$ cat src/rtl/mod_counter.sv
// rtl/mod_counter.sv - parametrised up/down modulo counter with wrap/saturate modes
//
// Counts within 0..MODULUS-1. Synchronous priority: init > ld > en > hold.
// Optional sticky overflow flag is compiled in with `define MOD_COUNTER_STICKY_OVF_EN.
//
// Ports:
//   clk   in   1      rising-edge clock
//   rst   in   1      asynchronous active-high reset
//   init  in   1      synchronous clear to 0
//   ld    in   1      synchronous load of prl (clamped to MODULUS-1)
//   en    in   1      count enable
//   up    in   1      1 = increment, 0 = decrement
//   sat   in   1      1 = saturate at terminal, 0 = wrap modulo MODULUS
//   prl   in   WIDTH  parallel load value
//   out   out  WIDTH  current count (registered)
//   co    out  1      terminal count in the current direction (combinational)
//   wrap  out  1      registered pulse, high the cycle after a wrap
//   ovf   out  1      sticky terminal-hit flag (only with MOD_COUNTER_STICKY_OVF_EN)

module mod_counter #(
  parameter int WIDTH   = 4,
  parameter int MODULUS = 16
) (
  input  logic             clk,
  input  logic             rst,
  input  logic             init,
  input  logic             ld,
  input  logic             en,
  input  logic             up,
  input  logic             sat,
  input  logic [WIDTH-1:0] prl,
  output logic [WIDTH-1:0] out,
  output logic             co,
`ifdef MOD_COUNTER_STICKY_OVF_EN
  output logic             wrap,
  output logic             ovf
`else
  output logic             wrap
`endif
);

  // Highest legal count. When MODULUS == 2**WIDTH this is all ones and the
  // wrap is ordinary overflow, but it is still detected explicitly below.
  localparam logic [WIDTH-1:0] TERM = WIDTH'(MODULUS - 1);

  logic [WIDTH-1:0] out_q, out_d;
  logic             wrap_q, wrap_d;
  logic             at_term;

  // Terminal in the current direction; shared by co, the wrap decision and ovf.
  always_comb begin
    at_term = up ? (out_q == TERM) : (out_q == '0);
  end

  always_comb begin
    out_d  = out_q;
    wrap_d = 1'b0;
    if (init) begin
      out_d = '0;
    end else if (ld) begin
      out_d = (prl > TERM) ? TERM : prl;
    end else if (en) begin
      if (at_term) begin
        // Saturate mode leaves out unchanged; wrap mode jumps to the far end.
        if (!sat) begin
          out_d  = up ? '0 : TERM;
          wrap_d = 1'b1;
        end
      end else begin
        out_d = up ? (out_q + WIDTH'(1)) : (out_q - WIDTH'(1));
      end
    end
  end

  always_ff @(posedge clk or posedge rst) begin
    if (rst) begin
      out_q  <= '0;
      wrap_q <= 1'b0;
    end else begin
      out_q  <= out_d;
      wrap_q <= wrap_d;
    end
  end

  assign out  = out_q;
  assign wrap = wrap_q;
  assign co   = at_term;

`ifdef MOD_COUNTER_STICKY_OVF_EN
  logic ovf_q, ovf_d;

  // Set on any edge where the count is acted upon at the terminal, whether
  // it wraps or saturates. Only rst or init clear it; ld leaves it alone.
  always_comb begin
    ovf_d = ovf_q;
    if (init) begin
      ovf_d = 1'b0;
    end else if (!ld && en && at_term) begin
      ovf_d = 1'b1;
    end
  end

  always_ff @(posedge clk or posedge rst) begin
    if (rst) begin
      ovf_q <= 1'b0;
    end else begin
      ovf_q <= ovf_d;
    end
  end

  assign ovf = ovf_q;
`endif

endmodule

$ cat config.mk
export PLATFORM = asap7
export DESIGN_NAME = mod_counter
export DESIGN_NICKNAME = d
export VERILOG_FILES = /design/src/rtl/mod_counter.sv
export SDC_FILE = /design/constraint.sdc
export NUM_CORES = 1
export LEC_CHECK = 0
export ABC_AREA = 1
export BUFFER_PORTS_ARGS = -buffer_cell BUFx3_ASAP7_75t_R
export CORE_AREA = 1 1 5.1 5.3
export CORNER = TC
export DETAILED_ROUTE_END_ITERATION = 12
export DIE_AREA = 0 0 6.1 6.3
export PLACE_DENSITY = 0.72
export SYNTH_ARGS = -nofsm -noshare
export SYNTH_HDL_FRONTEND = slang
export SYNTH_SLANG_ARGS = --single-unit
$ cat constraint.sdc
# times in ps, capacitances in fF
create_clock -name clk -period 360 [get_ports clk]
set_clock_uncertainty 5 [all_clocks]
set_input_delay 36 -clock clk [delete_from_list [all_inputs] [get_ports clk]]
set_output_delay 36 -clock clk [all_outputs]
set_load 2 [all_outputs]
==> impl_metrics.csv, run 1 <==
group,metric,value,unit
status,status,"finished, final reports clean",
layout,final_area,9.78,µm²
global_routing,first_global_vias,505,
layout,fill_cells,94,
worst_setup_path,r2r_slack,93,ps
power_and_ir_drop,clkPwrFrac,27.1,%
timing,timing.fmax,3.75,GHz
yosys,yosys_warnings,1,
layout,drive_gt1_share,46.8,%
yosys,avgSynthCellArea,0.130,µm²
worst_setup_path,setup.worst_path.class,"reg2reg",
clock_tree,cts_max_path_buffers,2,
clock_tree,clk_pin_slew_worst_paths,11,ps
place,place_congestion,0.466,
clock_tree,htree_levels,1,
detailed_routing,ant_nets,0,
timing,hold_viol,0,
timing,fin_crit_sh,74.1,%
floorplan,rows,15,
yosys,synth.cell_area,7.31,µm²
layout,fin_nets,92,
worst_setup_path,r2r_cells,7,
worst_setup_path,critPathArrivalTime,275,ps
global_routing,grt_first_pass_wirelength,203,µm
detailed_routing,routedWlPerCell,1.06,µm
clock_tree,postCtsHoldBufs,0,
timing,grt_setup_unrepaired,"false",
power_and_ir_drop,p_seq_share,26.9,%
worst_hold_path,hold_class,"in2async",
floorplan,io_pins,17,
layout,area_growth,33.9,%
timing,worstMarginPinSlew,74.0,ps
floorplan,start_util,44.5,%
yosys,yosys.cell_types.count,25,
power_and_ir_drop,swShare,38.7,%
layout,num_antenna_cells,0,
place,port_buffers,16,
detailed_routing,routed_wl,115,µm
run,max_cap_violations,0,
power_and_ir_drop,pwr-share-comb,46.0,%
clock_tree,worstSkewPairLatency,35,ps
yosys,ys_seq_elements,5,
detailed_routing,drtPass1Iterations,2,
global_routing,grtUsageTotal,4.26,%
clock_tree,cts_tree,"done",
clock_tree,cts_buffers,3,
timing,layout_setup_ws,93.3,ps
timing,slew_violations,0,
clock_tree,cts_resized,0,
detailed_routing,drt_iter0_markers,6,
floorplan,die_y,6.30,µm
clock_tree,clkSinkCount,5,
worst_setup_path,reg2reg_from,"out[2]",
detailed_routing,via_per_inst,4.68,
worst_setup_path,cpMaxStageDelayCell,"DFFASRHQNx1",
timing,finalSetupViolCount,0,
yosys,synth.yosys.seq_area_share,25.9,%
worst_setup_path,path_max_fanout,6,
worst_setup_path,cp-start-kind,"flip-flop",
global_routing,grt-ovfl-total,0,
worst_setup_path,end_kind,"flip-flop",
power_and_ir_drop,p_int,38.9,µW
place,dpl_worst_slack,92.7,ps
yosys,syn_inst,56,
worst_setup_path,crit_path_cell_trace,"NAND2x1 -> NOR2x1 -> NAND2x1 -> NAND2x2 -> OAI21x1 -> NAND2x2 -> OAI22x1",
power_and_ir_drop,p_leak,6.66,nW
floorplan,die_w,6.10,µm
clock_tree,post-cts-setup-buffers,0,
timing,tns,0,ps
timing,finalCriticalPeriod,267,ps
power_and_ir_drop,switchingPower,24.6,µW
timing,max_slew_margin,76.9,%
detailed_routing,vias,510,
detailed_routing,drcViolationCount,0,
power_and_ir_drop,ir_drop,0.00179,V
global_routing,grt_max_degree,9,
worst_setup_path,cp.required,368,ps
worst_setup_path,slowest_delay,84,ps
power_and_ir_drop,p_per_area,6490,nW/µm²
place,dp_hpwl,104,µm
floorplan,die_area,38.4,µm²
floorplan,core,16.4,µm²
worst_setup_path,rr_endpoint,"out[0]",
clock_tree,cts_root_buffer,"BUFx2",
place,placed_area,9.49,µm²
power_and_ir_drop,design_power_total,63.5,µW
[cell usage in the layout (no fill, tap or decap), types with 2 or more instances in the layout]
cell type	Yosys	routed
AND2x2	2	2
AO21x1	2	2
AOI21x1	2	2
BUFx2	0	4
BUFx3	0	16
DFFASRHQNx1	5	5
INVx1	8	8
INVx2	2	2
NAND2x1	5	5
NAND2x2	2	2
NOR2x1	6	6
OAI21x1	3	3
OAI22x1	3	3
OR2x2	2	2
TIEHIx1	1	5
XOR2x2	2	2
[metrics by stage]
step | hold WS, ps | utilization (%) | cells
global placement | 37.8 | 57.9 | 105
CTS | 1.08 | 59.6 | 109
detailed placement | 38.0 | 57.9 | 105
global route | 0.0272 | 59.6 | 109
finish | 0.473 | 59.6 | 109
floorplan | 20.5 | - | 60
[registers in the layout (all words and copies together) (netlist names)]
name,count
wrap,1
out,4
[worst max path at each step]
stage / startpoint / end / slack [ps]
after CTS: out[2] / out[0] / 94
after global routing: out[2] / out[0] / 85
final: out[2] / out[0] / 93
after global placement: out[2] / out[0] / 95
after floorplan: out[2] / out[0] / 101
after detailed placement: out[2] / out[0] / 93
[synth_stat cells]
cell         count  area share (%)
INVx1            8             4.8
NOR2x1           6             7.2
DFFASRHQNx1      5              26
NAND2x1          5             6.0
OAI21x1          3             4.8
OAI22x1          3             6.0
AND2x2           2             2.4
AO21x1           2             2.4
AOI21x1          2             3.2
INVx2            2             1.6
NAND2x2          2             4.0
OR2x2            2             2.4
XOR2x2           2             4.4
AND5x1           1             1.6
BUFx12f          1             3.6
FAx1             1             2.8
INVx3            1             1.0
INVx8            1             2.0
NAND3x1          1             2.2
NAND3x2          1             4.0
NOR2x2           1             2.0
OA211x2          1             1.6
OA21x2           1             1.4
TIEHIx1          1            0.60
XNOR2x2          1             2.2
[metal layers]
layer | global-route usage, % | vias up | routed length (µm)
M7 | 0 | - | 0
M6 | 0 | 0 | 0
M5 | 3.26 | 0 | 10
M4 | 2.06 | 12 | 9
M3 | 6.92 | 22 | 51
M2 | 9.07 | 264 | 44
M1 | - | 212 | -
[final cells by class]
type / count / area (µm²) / area share (%)
Inverter: 12 / 0.685 / 7.00
Clock buffer: 4 / 0.292 / 2.98
Sequential cell: 5 / 1.90 / 19.4
Timing Repair Buffer: 16 / 1.40 / 14.3
Tie cell: 5 / 0.219 / 2.24
Multi-Input combinational cell: 37 / 4.42 / 45.2
Tap cell: 30 / 0.875 / 8.94
[critical path, delay by kind of cell, from the launching register on]
kind / cells / cell delay, ps
AO/OA/AOI/OAI: 2 / 55
AND/OR/NAND/NOR: 5 / 100
flip-flops: 1 / 84
[cells by family (layout without fill, tap and decap cells)]
group	Yosys count	in the layout	synth area share, %
buffers and inverters	13	32	13.0
other	1	5	0.599
XOR/XNOR	3	3	6.59
AO/OA/AOI/OAI	12	12	19.4
AND/OR/NAND/NOR	21	21	31.7
adder cells (fa/ha/maj)	1	1	2.79
flip-flops	5	5	25.9
[power groups by stage]
stage / clock (mW) / sequential (mW) / combinational, mW
floorplan: 0 / 0.0167 / 0.0230
global placement: 0 / 0.0173 / 0.0294
detailed placement: 0 / 0.0174 / 0.0294
CTS: 0.0174 / 0.0171 / 0.0294
global route: 0.0186 / 0.0173 / 0.0308
finish: 0.0172 / 0.0171 / 0.0292
Note: power is estimated with default switching activity, not from simulation.
==> inputs of run 2 (changes only) <==
--- a/config.mk
+++ b/config.mk
@@ -5,13 +5,13 @@
 export SDC_FILE = /design/constraint.sdc
 export NUM_CORES = 1
 export LEC_CHECK = 0
-export ABC_AREA = 1
+export ABC_AREA = 0
 export BUFFER_PORTS_ARGS = -buffer_cell BUFx3_ASAP7_75t_R
 export CORE_AREA = 1 1 5.1 5.3
 export CORNER = TC
 export DETAILED_ROUTE_END_ITERATION = 12
 export DIE_AREA = 0 0 6.1 6.3
-export PLACE_DENSITY = 0.72
+export PLACE_DENSITY = 0.65
 export SYNTH_ARGS = -nofsm -noshare
 export SYNTH_HDL_FRONTEND = slang
 export SYNTH_SLANG_ARGS = --single-unit
==> constraint.sdc (replaced) <==
# times in ps, capacitances in fF
create_clock -name clk -period 259 [get_ports clk]
set_clock_uncertainty 5 [all_clocks]
set_input_delay 25.9 -clock clk [delete_from_list [all_inputs] [get_ports clk]]
set_output_delay 25.9 -clock clk [all_outputs]
set_load 2 [all_outputs]
==> impl_metrics.csv, run 2 <==
group,metric,value,unit
detailed_routing,drt_iter0_markers,1,
timing,worstMarginPinSlew,48.5,ps
timing,grt_setup_unrepaired,"true",
yosys,avgSynthCellArea,0.119,µm²
floorplan,die_area,38.4,µm²
global_routing,grt_max_degree,8,
layout,seq_area,1.90,µm²
worst_hold_path,min_path_cells,2,
timing,slew_violations,0,
power_and_ir_drop,p_leak,7.27,nW
worst_hold_path,worstHoldStart,"en",
timing,hold_viol,0,
yosys,ys_top_cells_by_area,"DFFASRHQNx1 (30%), NOR2x1 (5.6%), XNOR2x2 (5.1%), INVx1 (4.9%), OA21x2 (4.9%)",
global_routing,grt_first_pass_wirelength,206,µm
detailed_routing,ant_nets,0,
worst_hold_path,hold_end,"wrap",
yosys,yosys.area.top_type,"DFFASRHQNx1",
layout,largest_reg_flops,4,
worst_hold_path,hold_class,"in2reg",
clock_tree,worstSkewPairLatency,35,ps
clock_tree,cts_buffers,3,
power_and_ir_drop,swShare,33.8,%
power_and_ir_drop,switchingPower,30.5,µW
floorplan,core,16.4,µm²
yosys,yosys.cell_types.count,24,
yosys,synthFlopType,"DFFASRHQNx1",
floorplan,io_pins,17,
detailed_routing,routed_wl,126,µm
floorplan,rows,15,
layout,fill_cells,103,
power_and_ir_drop,p_per_area,9530,nW/µm²
worst_setup_path,timing.critical_path.buf_inv,1,
worst_setup_path,path_common_cell,"XNOR2x2",
layout,final_cell_mix,"BUFx3 (23), INVx1 (7), BUFx2 (5), DFFASRHQNx1 (5), TIEHIx1 (5)",
detailed_routing,m3_length,62,µm
worst_setup_path,path_max_fanout,5,
detailed_routing,drt-m2-wl,46,µm
timing,whs,2.81,ps
worst_setup_path,slowest_delay,63,ps
yosys,syn_inst,53,
clock_tree,clk_pin_slew_worst_paths,12,ps
power_and_ir_drop,clkPwrFrac,26.9,%
worst_setup_path,critPathArrivalTime,281,ps
floorplan,die_y,6.30,µm
floorplan,start_util,38.3,%
yosys,synth.yosys.seq_area_share,30.2,%
global_routing,grtUsageTotal,4.39,%
clock_tree,cts_root_buffer,"BUFx2",
detailed_routing,via_per_inst,5.00,
place,place_congestion,0.502,
floorplan,die_w,6.10,µm
timing,max_slew_margin,84.9,%
yosys,yosys_warnings,1,
place,dpl_worst_slack,5.42,ps
clock_tree,cts_max_path_buffers,2,
timing,finalSetupViolCount,0,
yosys,synth_most_common_cell,"INVx1",
layout,area_growth,50.8,%
global_routing,grt-ovfl-total,0,
detailed_routing,drtPass1Iterations,2,
layout,drive_gt1_share,54.2,%
worst_setup_path,path_delay_family,"XOR/XNOR gates",
detailed_routing,routedWlPerCell,1.12,µm
layout,num_antenna_cells,0,
layout,multi_input_area,3.56,µm²
worst_setup_path,r2r_cells,7,
worst_setup_path,reg2reg_from,"out[1]",
timing,layout_setup_ws,3.28,ps
worst_setup_path,setup.worst_path.class,"reg2reg",
yosys,ys_seq_elements,5,
layout,layout_commonest_cell,"BUFx3",
yosys,synthTopCellsByCount,"INVx1 (7), DFFASRHQNx1 (5), NOR2x1 (4)",
place,port_buffers,16,
worst_setup_path,rr_endpoint,"out[2]",
worst_setup_path,crit_path_cell_trace,"INVx2 -> FAx1 -> XNOR2x2 -> XNOR2x2 -> NAND2x1 -> OA211x2 -> AO21x2",
power_and_ir_drop,ir_drop,0.00219,V
worst_setup_path,cp-start-kind,"flip-flop",
detailed_routing,dr_wl_m4,8,µm
detailed_routing,drcViolationCount,0,
status,status,"finished, final reports clean",
worst_setup_path,r2r_slack,3,ps
timing,timing.fmax,3.91,GHz
power_and_ir_drop,p_int,59.8,µW
worst_setup_path,cp.required,284,ps
yosys,async_reset_ff_share,100,%
timing,fin_crit_sh,98.7,%
place,dp_hpwl,110,µm
worst_setup_path,cpMaxStageDelayCell,"DFFASRHQNx1",
power_and_ir_drop,p_seq_share,25.1,%
clock_tree,cts_tree,"done",
run,max_cap_violations,0,
layout,fin_nets,96,
global_routing,first_global_vias,523,
power_and_ir_drop,pwr-share-comb,48.0,%
yosys,synth_top_area_share,30.2,%
timing,finalCriticalPeriod,256,ps
worst_setup_path,end_kind,"flip-flop",
clock_tree,htree_levels,1,
yosys,synth.cell_area,6.28,µm²
detailed_routing,vias,565,
clock_tree,clkSinkCount,5,
[run 2: power by group through the flow]
stage                     clock network, mW  registers (mW)  logic [mW]
after floorplan                           0          0.0233      0.0274
final                                0.0243          0.0226      0.0433
after global placement                    0          0.0228      0.0423
after detailed placement                  0          0.0229      0.0424
after CTS                            0.0246          0.0226      0.0427
after global routing                 0.0254          0.0228      0.0451
[run 2: cell families (layout without fill, tap and decap cells)]
family | after synthesis | in the layout | synth area share (%)
AO/OA/AOI/OAI | 11 | 11 | 18.6
flip-flops | 5 | 5 | 30.2
buffers and inverters | 13 | 39 | 12.5
AND/OR/NAND/NOR | 20 | 20 | 29.7
other | 1 | 5 | 0.696
adder cells (fa/ha/maj) | 1 | 1 | 3.25
XOR/XNOR | 2 | 2 | 5.10
[run 2: cell type report]
cell class,instances,area share [%]
Tap cell,30,9.23
Inverter,11,5.85
Tie cell,5,2.31
Timing Repair Buffer,24,22.0
Multi-Input combinational cell,34,37.5
Sequential cell,5,20.0
Clock buffer,4,3.08
[run 2: worst register-to-register path, delay by kind of cell, from the launching register on]
kind	cells	stage delay (ps)
buffers and inverters	1	19
XOR/XNOR	2	70
adder cells (fa/ha/maj)	1	27
AO/OA/AOI/OAI	2	60
flip-flops	1	63
AND/OR/NAND/NOR	1	8
[run 2: per-stage QoR]
stage / cells / instance area (µm²) / util (%) / TNS, ps / power (mW)
after detailed placement: 107 / 9.03 / 55.0 / 0 / 0.0652
final: 113 / 9.48 / 57.8 / 0 / 0.0903
after floorplan: 57 / 6.46 / - / -9.25 / 0.0507
after CTS: 112 / 9.39 / 57.2 / 0 / 0.0899
after global placement: 107 / 9.03 / 55.0 / 0 / 0.0651
after global routing: 113 / 9.48 / 57.8 / -6.17 / 0.0933
[run 2: timing repair]
action / 4_1_cts / 5_1_grt
hold endpoints to repair: 5 / 0
setup buffers: 0 / 1
endpoints found under the setup margin: 0 / 3
hold buffers: 1 / 0
gates resized for setup: 0 / 0
[run 2: worst max path at each step]
stage	start	to	slack, ps	depth (start not counted)
final	out[1]	out[2]	3	7
after global routing	out[0]	out[1]	-3	6
after CTS	out[0]	out[1]	3	6
after detailed placement	out[1]	out[2]	5	7
after global placement	out[0]	out[2]	6	7
after floorplan	out[0]	out[2]	-9	7
[run 2: metal layers]
layer / track usage, % / part of all wire [%]
M2: 7.73 / 37
M3: 8.79 / 49
M4: 1.61 / 6.3
M5: 3.37 / 7.1
M6: 0 / 0
M7: 0 / 0
